--- config.mk ---
export PLATFORM = ihp-sg13g2
export DESIGN_NAME = key_conditioner
export DESIGN_NICKNAME = d
export VERILOG_FILES = /design/src/rtl/key_conditioner.sv
export SDC_FILE = /design/constraint.sdc
export NUM_CORES = 1
export LEC_CHECK = 0
export BUFFER_PORTS_ARGS = -buffer_cell sg13g2_buf_2
export CORE_ASPECT_RATIO = 0.6
export CORE_MARGIN = 24
export CORE_UTILIZATION = 51
export CTS_CLUSTER_SIZE = 6
export DETAILED_ROUTE_END_ITERATION = 8
export HOLD_SLACK_MARGIN = 0.02
export PLACE_DENSITY = 0.8
export SKIP_CTS_REPAIR_TIMING = 1
export SYNTH_ARGS = -nofsm -noshare
export SYNTH_HDL_FRONTEND = slang
export SYNTH_SLANG_ARGS = --single-unit
export TNS_END_PERCENT = 100
--- constraint.sdc ---
create_clock -name CP -period 1.6 [get_ports CP]
set_clock_uncertainty 0.05 [all_clocks]
set_input_delay 0.32 -clock CP [delete_from_list [all_inputs] [get_ports CP]]
set_output_delay 0.32 -clock CP [all_outputs]
set_load 0.05 [all_outputs]
--- src/rtl/key_conditioner.sv ---
// key_conditioner
//   Conditions the six raw time-setting buttons (hour/minute/second, up/down).
//   Each key is synchronised, debounced, turned into a one-cycle press pulse,
//   and auto-repeated while held. The pulse outputs feed the time-setting
//   stage directly, so each pulse is worth exactly one step of adjustment.
//   Keys 2i and 2i+1 form an up/down pair. While both keys of a pair are held,
//   the pair is locked and its pulses are suppressed.
//
// Ports
//   CP       in   clock (10 kHz), rising edge
//   CR       in   asynchronous reset, active low
//   KEY_RAW  in   [N_KEYS]   raw button levels, asynchronous to CP
//   REP_EN   in   auto-repeat enable, synchronous to CP
//   KEY_LVL  out  [N_KEYS]   debounced level, 1 = pressed
//   KEY_P    out  [N_KEYS]   press/repeat pulses, one CP cycle wide
//   LOCK     out  [N_KEYS/2] both keys of the pair are debounced-pressed

// key_lane
//   Per-key path: synchroniser, debouncer, press/repeat FSM.
//   supp is the combinational pair-lock term. It masks the pulse in the same
//   cycle in which the registered LOCK of the pair reads 1.
module key_lane #(
   parameter int DEB_TICKS  = 200,
   parameter int REP_DELAY  = 5000,
   parameter int REP_PERIOD = 2000,
   parameter int KEY_POL    = 1
) (
   input  logic CP,
   input  logic CR,
   input  logic raw,
   input  logic rep_en,
   input  logic supp,
   output logic lvl,
   output logic key_p
);
   localparam int              CW       = $clog2(DEB_TICKS) + 1;
   localparam int              TMAX     = (REP_DELAY > REP_PERIOD) ? REP_DELAY : REP_PERIOD;
   localparam int              TW       = $clog2(TMAX) + 1;
   localparam logic [CW-1:0]   DEB_LAST = CW'(DEB_TICKS - 1);
   localparam logic [TW-1:0]   DLY_LD   = TW'(REP_DELAY - 1);
   localparam logic [TW-1:0]   PER_LD   = TW'(REP_PERIOD - 1);
   // Raw level of a released key; XOR with it normalises to 1 = pressed.
   localparam logic            RAW_REL  = (KEY_POL == 0);

   typedef enum logic [1:0] {
      IDLE   = 2'd0,
      HOLD   = 2'd1,
      REPEAT = 2'd2
   } state_t;

   logic          sync1_q, sync2_q, s;
   logic [CW-1:0] cnt_q, cnt_d;
   logic          lvl_q, lvl_d;
   state_t        st_q, st_d;
   logic [TW-1:0] tmr_q, tmr_d;
   logic          key_p_q, key_p_d;
   logic          fire;

   // Two-flop synchroniser. It resets to the released level, so a key held
   // through reset looks like a fresh press once it has been debounced.
   always_ff @(posedge CP or negedge CR) begin
      if (!CR) begin
         sync1_q <= RAW_REL;
         sync2_q <= RAW_REL;
      end else begin
         sync1_q <= raw;
         sync2_q <= sync1_q;
      end
   end

   assign s = sync2_q ^ RAW_REL;

   // Debounce. The counter measures consecutive cycles in which s disagrees
   // with the accepted level. Any agreeing cycle clears the count. The
   // DEB_TICKS-th disagreeing cycle flips the level.
   always_comb begin
      cnt_d = '0;
      lvl_d = lvl_q;
      if (s != lvl_q) begin
         if (cnt_q == DEB_LAST) lvl_d = ~lvl_q;
         else                   cnt_d = cnt_q + CW'(1);
      end
   end

   always_ff @(posedge CP or negedge CR) begin
      if (!CR) begin
         cnt_q <= '0;
         lvl_q <= 1'b0;
      end else begin
         cnt_q <= cnt_d;
         lvl_q <= lvl_d;
      end
   end

   // Press/repeat FSM. In IDLE, lvl_q can only be 1 right after a rising
   // edge, because every path into IDLE passes through lvl_q = 0.
   // A release is tested before the timer, so a release wins over a
   // timer reaching zero in the same cycle.
   always_comb begin
      st_d  = st_q;
      tmr_d = tmr_q;
      fire  = 1'b0;
      case (st_q)
         IDLE: begin
            if (lvl_q) begin
               fire  = 1'b1;
               tmr_d = DLY_LD;
               st_d  = HOLD;
            end
         end
         HOLD, REPEAT: begin
            if (!lvl_q) begin
               st_d = IDLE;
            end else if (rep_en) begin
               if (tmr_q == '0) begin
                  fire  = 1'b1;
                  tmr_d = PER_LD;
                  st_d  = REPEAT;
               end else begin
                  tmr_d = tmr_q - TW'(1);
               end
            end
         end
         default: st_d = IDLE;
      endcase
      // The timer keeps running under lock; only the output pulse is masked.
      key_p_d = fire & ~supp;
   end

   always_ff @(posedge CP or negedge CR) begin
      if (!CR) begin
         st_q    <= IDLE;
         tmr_q   <= '0;
         key_p_q <= 1'b0;
      end else begin
         st_q    <= st_d;
         tmr_q   <= tmr_d;
         key_p_q <= key_p_d;
      end
   end

   assign lvl   = lvl_q;
   assign key_p = key_p_q;
endmodule

module key_conditioner #(
   parameter int N_KEYS     = 6,
   parameter int DEB_TICKS  = 200,
   parameter int REP_DELAY  = 5000,
   parameter int REP_PERIOD = 2000,
   parameter int KEY_POL    = 1
) (
   input  logic                CP,
   input  logic                CR,
   input  logic [N_KEYS-1:0]   KEY_RAW,
   input  logic                REP_EN,
   output logic [N_KEYS-1:0]   KEY_LVL,
   output logic [N_KEYS-1:0]   KEY_P,
   output logic [N_KEYS/2-1:0] LOCK
);
   localparam int NP = N_KEYS / 2;

   if (N_KEYS % 2 != 0) begin : g_bad_keys
      $error("key_conditioner: N_KEYS must be even");
   end

   logic [NP-1:0] lock_d, lock_q;

   always_comb begin
      for (int p = 0; p < NP; p++) lock_d[p] = KEY_LVL[2*p] & KEY_LVL[2*p+1];
   end

   always_ff @(posedge CP or negedge CR) begin
      if (!CR) lock_q <= '0;
      else     lock_q <= lock_d;
   end

   assign LOCK = lock_q;

   for (genvar k = 0; k < N_KEYS; k++) begin : g_lane
      key_lane #(
         .DEB_TICKS (DEB_TICKS),
         .REP_DELAY (REP_DELAY),
         .REP_PERIOD(REP_PERIOD),
         .KEY_POL   (KEY_POL)
      ) u_lane (
         .CP    (CP),
         .CR    (CR),
         .raw   (KEY_RAW[k]),
         .rep_en(REP_EN),
         .supp  (lock_d[k/2]),
         .lvl   (KEY_LVL[k]),
         .key_p (KEY_P[k])
      );
   end
endmodule

==> impl_metrics.ini, run 1 <==
[route]
post-route-drc-count = 0
drt_pass1_iterations = 4
wire_per_inst_um = 23.4
routed_via_density = 6.45
initialDrtViolationCount = 248
num_vias = 6712
drtAntennaViolNets = 0
wl_um = 24400

[floorplanning]
die_w_um = 277
fp.coreArea_sq_um = 30200
chipHeight_um = 185
row_count = 35
nWellTaps = 0
initial_core_util = 0.529
die_area_sq_um = 51200
num_io_pins = 24

[power_and_ir_drop]
switchingPower_mw = 1.56
comb_power_share = 0.015
p_leak_nw = 894
peakVddDrop_uv = 7100
sw_frac_of_total = 0.147
powerDensity_nw_per_um2 = 597
report.power.total_mw = 10.6
power_frac_seq = 0.567
clkPwrFrac = 0.418
p_int_mw = 9.04

[yosys]
synth_area_leaders = dfrbpq_1 (54%), o21ai_1 (6.1%), nor2_1 (5.6%)
postSynthCellCount = 960
post_synth_most_frequent_cells = dfrbpq_1 (177), nor2_1 (123), o21ai_1 (107)
ys.warnings.count = 1
synthMostInstantiatedCell = dfrbpq_1
synth_ff_type = dfrbpq_1
syn_avg_cell_area_sq_um = 16.7
synth_seq_cells = 177
synth_nets = 969
synth_top_area_share = 0.542
ys_seq_area_frac = 0.542
synth.distinct_cells = 34
syn_area_sq_um = 16000
synth_largest_area_cell = dfrbpq_1

[global_route]
grt_pass1_vias = 6999
grt_pass1_wl_um = 40500
grt_max_degree = 17
antenna_found_initial = 0
track_usage = 0.0638
grt_overflow_total = 0

[timing]
period_share = 0.872
finalWorstPathRequiredPeriod_ns = 1.39
maxSlewViolCount = 0
setup_viol = 0
drv_fanout = 1
hold_viol = 0
grt_setup_unrepaired = no
relSlewSlack = 0.870
finalSetupTns_ns = 0
max_freq_mhz = 717
tightest_slew_ns = 0.325

[place]
io_buffer_count = 23
place_inst = 971
place.gp.congestion = 0.474
hpwl_um = 17400

[worst_setup_path]
startpoint = g_lane[2].u_lane.tmr_q[0]
start_kind = flip-flop
endpoint_kind = flip-flop
crit_fanout = 8
crit_chain = nor3_2 > nand4_1 > nor4_1 > a21oi_1 > nor3_1
cpMaxStageDelayCell = nor4_1
max_stage_delay_ns = 0.28
critical_path.top_delay_family = simple AND/OR/NAND/NOR gates
r2r_end = g_lane[2].u_lane.key_p
path_class = reg -> reg
cp_num_buf_inv = 0
reg2reg_depth = 5
arrival_ns = 1.57
cp_data_required_time_ns = 1.78
r2r_start = g_lane[2].u_lane.tmr_q[0]
rrSetupSlack_ns = 0.21

[status]
violations = fanout limit
outcome = finished, violations left

[worst_hold_path]
holdPathStages = 0
hp-start = g_lane[4].u_lane.sync1_q
min_to = g_lane[4].u_lane.s
hp-class = reg -> reg

[final_layout]
multi_input_area_sq_um = 6400
regArea_sq_um = 8670
n_antenna_cell = 0
num-fill-cells = 1511
fin_cells = 1041
nets = 1037
drive_gt1_frac = 0.0865
synthToLayoutAreaGrowth_pct = 11.2

[clock_network]
clk_latency_ns = 0.37
cts-root-buf = buf_8
cts.reportedPaths.clkPinSlew_ns = 0.03
cts_made_buffers = 49
numClockSinks = 177
cts_tree = built
htree_levels = 5
cts_max_path_buffers = 3

[run]
maxCapViolCount = 0
-- layout by cell type, fill, tap and decap left out, types with 5 or more instances in the layout --
cell and count:
dfrbpq_1 177, nor2_1 123, o21ai_1 107, inv_1 65, nand2_1 65, buf_1 59, a21oi_1 50, nor3_1 48
xnor2_1 41, buf_8 35, buf_2 28, nand3_1 25, xor2_1 24, nand4_1 21, a21o_1 21, nand2b_1 20
and2_1 17, buf_16 16, and3_1 12, nor4_1 12, or2_1 12, or4_1 10, mux2_1 9, a22oi_1 8
nor2b_1 7, dlygate4sd3_1 6, or3_1 5
-- power by group through the flow --
stage / clock, mW / sequential (mW) / combinational (mW)
after floorplan: 0 / 6.06 / 0.0477
after global placement: 0 / 6.06 / 0.145
after detailed placement: 0 / 6.07 / 0.148
after CTS: 4.47 / 6.01 / 0.150
after global routing: 4.69 / 6.01 / 0.175
final: 4.43 / 6.02 / 0.156
-- how the worst max path moves through the flow --
stage | endpoint | cells after the start
5_1_grt | g_lane[2].u_lane.key_p | 5
6_report | g_lane[2].u_lane.key_p | 5
2_1_floorplan | g_lane[5].u_lane.st_q[1] | 7
4_1_cts | g_lane[5].u_lane.st_q[1] | 5
3_5_place_dp | g_lane[0].u_lane.tmr_q[12] | 8
3_3_place_gp | g_lane[0].u_lane.tmr_q[1] | 8
-- sequential cells by signal, summed over array words and instances, names as in the netlist --
| name | count |
|---|---|
| LOCK | 3 |
| g_lane.u_lane.key_p | 6 |
| g_lane.u_lane.cnt_q | 54 |
| g_lane.u_lane.sync1_q | 6 |
| g_lane.u_lane.st_q | 12 |
| g_lane.u_lane.tmr_q | 84 |
| g_lane.u_lane.lvl | 6 |
| g_lane.u_lane.s | 6 |
-- routing by layer --
layer   global-route usage  routed length (um)
Metal5                   0                   5
Metal4                   0                 304
Metal3               0.115               12000
Metal2               0.143               12100
-- layout make-up --
class | instances | area share
flip-flops and latches | 177 | 0.488
multi-input cells | 654 | 0.360
clock buffers | 49 | 0.0847
repair buffers | 96 | 0.0474
inverters | 50 | 0.0153
clock inverters | 15 | 0.00460
-- logic make-up (layout without fill, tap and decap cells) --
kind of cell	after synthesis	in the layout	share of synthesized area
mux	9	9	0.0102
flops	177	177	0.542
xor+xnor	65	65	0.0590
simple gates	391	391	0.217
buf+inv	129	210	0.0573
compound gates	189	189	0.114
-- stage by stage --
stage                      util  setup WS, ns  hold slack [ns]  instance area (sq um)
after floorplan               -         0.345            0.134                  16000
after global placement    0.532         0.215            0.135                  16100
after detailed placement  0.532         0.165            0.134                  16100
after CTS                 0.585         0.221          -0.0460                  17700
after global routing      0.588        0.0960            0.144                  17800
final                     0.588         0.206            0.141                  17800
Power figures use the tool's default switching activity.
==> run 2, diff against run 1 <==
- ABC_AREA: default -> 1
- REMOVE_ABC_BUFFERS: default -> 1
==> impl_metrics.ini, run 2 <==
[floorplanning]
chipHeight_um = 181
die_area_sq_um = 48800
row_count = 34
fp.coreArea_sq_um = 28400
initial_core_util = 0.528
die_w_um = 270
num_io_pins = 24
nWellTaps = 0

[worst_setup_path]
endpoint_kind = flip-flop
path_class = reg -> reg
cp_data_required_time_ns = 1.80
crit_chain = nor2_2 > nand4_1 > nor3_2 > nand4_1 > nor3_2 > nand3_1 > nor3_2 > nor2b_1
cpMaxStageDelayCell = nand3_1
cpMostUsedCell = nor3_2
reg2reg_depth = 8
max_stage_delay_ns = 0.26
arrival_ns = 1.70
crit_fanout = 5
start_kind = flip-flop

[route]
wl_metal3_um = 11200
wire_per_inst_um = 21.2
route.metal4.wl_um = 520
drtAntennaViolNets = 0
initialDrtViolationCount = 292
post-route-drc-count = 0
top_layer = Metal5
wl_um = 23200
num_vias = 6573
drt-metal2-wl_um = 11500
drt_pass1_iterations = 4
routed_via_density = 6.01

[clock_network]
cts.reportedPaths.clkPinSlew_ns = 0.03
cts_tree = built
cts_made_buffers = 49
clk_latency_ns = 0.37
cts_max_path_buffers = 3
numClockSinks = 177
cts-root-buf = buf_8
htree_levels = 5

[final_layout]
regArea_sq_um = 8670
top_register = g_lane.u_lane.tmr_q
multi_input_area_sq_um = 5290
final_cell_mix = dfrbpq_1 (177), inv_1 (177), nand2_1 (169)
largest_reg_flops = 84
synthToLayoutAreaGrowth_pct = 14.9
num-fill-cells = 1443
fin_cells = 1094
n_antenna_cell = 0
reg.largest.list = g_lane.u_lane.tmr_q (84), g_lane.u_lane.cnt_q (54), g_lane.u_lane.st_q (12)
drive_gt1_frac = 0.0941
nets = 1090

[timing]
setup_viol = 0
hold_viol = 0
grt_setup_unrepaired = yes
maxSlewViolCount = 0
relSlewSlack = 0.865
max_freq_mhz = 667
period_share = 0.937
drv_fanout = 1
finalWorstPathRequiredPeriod_ns = 1.50
tightest_slew_ns = 0.339
finalSetupTns_ns = 0

[yosys]
synth_top_area_share = 0.577
ys_seq_area_frac = 0.577
synth_ff_type = dfrbpq_1
postSynthCellCount = 962
synth_seq_cells = 177
synth_largest_area_cell = dfrbpq_1
syn_avg_cell_area_sq_um = 15.6
post_synth_most_frequent_cells = dfrbpq_1 (177), nand2_1 (169), inv_1 (162)
synth.distinct_cells = 23
syn_area_sq_um = 15000
synthMostInstantiatedCell = dfrbpq_1
ys.warnings.count = 1
synth_area_leaders = dfrbpq_1 (58%), nand2_1 (8.2%), inv_1 (5.9%)

[place]
place_inst = 1020
place.gp.congestion = 0.476
hpwl_um = 17400
io_buffer_count = 23

[global_route]
antenna_found_initial = 0
grt_max_degree = 17
grt_pass1_wl_um = 39100
grt_pass1_vias = 6723
track_usage = 0.0644
grt_overflow_total = 0

[power_and_ir_drop]
p_leak_nw = 799
peakVddDrop_uv = 16600
report.power.total_mw = 10.5
powerDensity_nw_per_um2 = 608

[status]
outcome = finished, violations left
violations = fanout limit

[run]
maxCapViolCount = 0

[worst_hold_path]
holdPathStages = 0
hp-class = reg -> reg
## run 2: logic make-up (layout without fill, tap and decap cells)
family	count (synthesis)	count (layout)	share of synthesized area
simple gates	429	429	0.238
buf+inv	187	319	0.0711
flops	177	177	0.577
compound gates	145	145	0.0911
xor+xnor	24	24	0.0232
## run 2: cell type report
class	count	share of cell area
Multi-Input combinational cell	598	0.306
Inverter	162	0.0511
Sequential cell	177	0.502
Clock buffer	49	0.0871
Timing Repair Buffer	93	0.0490
Clock inverter	15	0.00473
## run 2: report_power, final
part | switching (mW) | internal, mW
Clock | 1.42 | 2.99
Combinational | 0.0962 | 0.0481
Sequential | 0.0142 | 5.92
## run 2: critical path: cells and delay by family, from the launching register on
family	cells	cell delay, ns
DFF	1	0.20
and+or+nand+nor	8	1.14
## run 2: final timing paths
path                                              end                      start  slack (ns)
setup / recovery             g_lane[4].u_lane.st_q[0]  g_lane[4].u_lane.tmr_q[0]        0.10
hold / removal                     g_lane[3].u_lane.s   g_lane[3].u_lane.sync1_q        0.14
setup reg to reg             g_lane[4].u_lane.st_q[0]  g_lane[4].u_lane.tmr_q[0]        0.10
hold reg to reg                    g_lane[3].u_lane.s   g_lane[3].u_lane.sync1_q        0.14
max in group asynchronous  g_lane[0].u_lane.tmr_q[13]                         CR        0.60
min in group asynchronous   g_lane[1].u_lane.tmr_q[0]                         CR        0.19
## run 2: layer usage
layer   vias up  track usage
Metal1     3489            -
Metal2     2958        0.145
Metal3      124        0.115
Metal4        2            0
Metal5        -            0
## run 2: metrics by stage
stage / area [sq um] / worst slack, ns / utilization / hold slack [ns]
after floorplan: 14800 / 0.192 / - / 0.134
after global placement: 15500 / 0.171 / 0.546 / 0.134
after detailed placement: 15500 / 0.121 / 0.546 / 0.134
after CTS: 17100 / 0.111 / 0.602 / -0.0407
after global routing: 17300 / -0.0138 / 0.607 / 0.147
final: 17300 / 0.100 / 0.607 / 0.142
==> run 3, diff against run 2 <==
- REMOVE_ABC_BUFFERS: 1 -> default
- SETUP_SLACK_MARGIN: default -> 0.02
- TNS_END_PERCENT: 100 -> 20
==> impl_metrics.ini, run 3 (same netlist as run 2, synthesis figures left out) <==
[final_layout]
nets = 1092
drive_gt1_frac = 0.0949
synthToLayoutAreaGrowth_pct = 14.9
num-fill-cells = 1398
reg.largest.list = g_lane.u_lane.tmr_q (84), g_lane.u_lane.cnt_q (54), g_lane.u_lane.st_q (12)
final_cell_mix = inv_1 (177), dfrbpq_1 (175), nand2_1 (169)
n_antenna_cell = 0
top_register = g_lane.u_lane.tmr_q
largest_reg_flops = 84
final_common_cell = inv_1

[global_route]
grt_pass1_vias = 6587
track_usage = 0.0642
grt_overflow_total = 0
grt_pass1_wl_um = 38900
grt_max_degree = 17
antenna_found_initial = 0

[timing]
timing.hold.ws_ns = 0.119
setup_viol = 0
hold_viol = 0
tightest_slew_ns = 0.298
setup_slack_ns = 0.0643
maxSlewViolCount = 0
relSlewSlack = 0.881
grt_setup_unrepaired = yes
finalWorstPathRequiredPeriod_ns = 1.54
max_freq_mhz = 651
period_share = 0.960
drv_fanout = 1

[route]
routed_via_density = 5.93
num_vias = 6498
initialDrtViolationCount = 358
route.metal4.wl_um = 403
drtAntennaViolNets = 0
wire_per_inst_um = 21.3
wl_um = 23400
drt_pass1_iterations = 4
post-route-drc-count = 0
wl_metal3_um = 11300
drt-metal2-wl_um = 11700
top_layer = Metal4

[run]
maxCapViolCount = 0

[clock_network]
cts_made_buffers = 49
cts-root-buf = buf_8
htree_levels = 5
clk_latency_ns = 0.37
numClockSinks = 177
cts_max_path_buffers = 3
cts_tree = built
cts.reportedPaths.clkPinSlew_ns = 0.03

[worst_setup_path]
arrival_ns = 1.73
cpMostUsedCell = nor3_2
critical_path.top_delay_family = simple AND/OR/NAND/NOR gates
cpMaxStageDelayCell = nand4_1
max_stage_delay_ns = 0.26
crit_fanout = 4
cp_data_required_time_ns = 1.80
crit_chain = nor2_2 > nand4_1 > nor3_2 > nand4_1 > nor3_2 > nand3_1 > nor3_2 > nor2b_1
endpoint_kind = flip-flop
cp_num_buf_inv = 0
start_kind = flip-flop
path_class = reg -> reg

[worst_hold_path]
hp-class = in -> async

[yosys]
synth_nets = 971

[status]
outcome = finished, violations left
violations = fanout limit

[floorplanning]
row_count = 34
num_io_pins = 24
initial_core_util = 0.528
chipHeight_um = 181
die_w_um = 270
die_area_sq_um = 48800
fp.coreArea_sq_um = 28400
nWellTaps = 0

[place]
io_buffer_count = 23
hpwl_um = 17200
dpl_worst_slack_ns = 0.139
place.gp.congestion = 0.460

[power_and_ir_drop]
peakVddDrop_uv = 9490
p_leak_nw = 809
powerDensity_nw_per_um2 = 607
## run 3: cell types whose count changed in the layout (fill, tap and decap cells not counted)
cell      change
dfrbpq_1      -2
buf_1         +3
buf_4         -1
buf_2         +1
buf_8         -1
dfrbpq_2      +2
## run 3: final timing paths
check / slack, ns / depth (start not counted) / from / endpoint
max: 0.06 / 8 / g_lane[3].u_lane.tmr_q[0] / g_lane[3].u_lane.st_q[0]
min: 0.12 / 1 / CR / g_lane[3].u_lane.cnt_q[0]
max reg2reg: 0.06 / 8 / g_lane[3].u_lane.tmr_q[0] / g_lane[3].u_lane.st_q[0]
min reg2reg: 0.14 / 0 / g_lane[1].u_lane.sync1_q / g_lane[1].u_lane.s
max in group asynchronous: 0.84 / 4 / CR / g_lane[5].u_lane.tmr_q[9]
min in group CP: 0.14 / 0 / g_lane[1].u_lane.sync1_q / g_lane[1].u_lane.s
## run 3: report_power, final
group | internal [mW] | switching [mW]
registers | 5.92 | 0.0139
logic | 0.0474 | 0.0953
clock network | 2.99 | 1.41
total | 8.96 | 1.52
## run 3: stage by stage
stage / std cells / power [mW] / instance area, sq um / TNS [ns] / utilization
final: 1096 / 10.5 / 17300 / 0 / 0.607
after global routing: 1096 / 10.7 / 17300 / -0.135 / 0.607
after CTS: 1086 / 10.5 / 17100 / 0 / 0.602
after detailed placement: 1022 / 6.12 / 15500 / 0 / 0.546
after global placement: 1022 / 6.12 / 15500 / 0 / 0.546
after floorplan: 962 / 6.02 / 15000 / 0 / -
## run 3: cell type report
class	instances	area (sq um)	area share
multi-input cells	598	5290	0.306
repair buffers	95	838	0.0485
clock buffers	49	1500	0.0871
clock inverters	15	81.6	0.00473
inverters	162	882	0.0511
flip-flops and latches	177	8670	0.502
## run 3: metal layers
| layer | GRT usage | vias up |
|---|---|---|
| Metal5 | 0 | - |
| Metal4 | 0 | 0 |
| Metal3 | 0.114 | 85 |
| Metal2 | 0.146 | 2928 |
| Metal1 | - | 3485 |
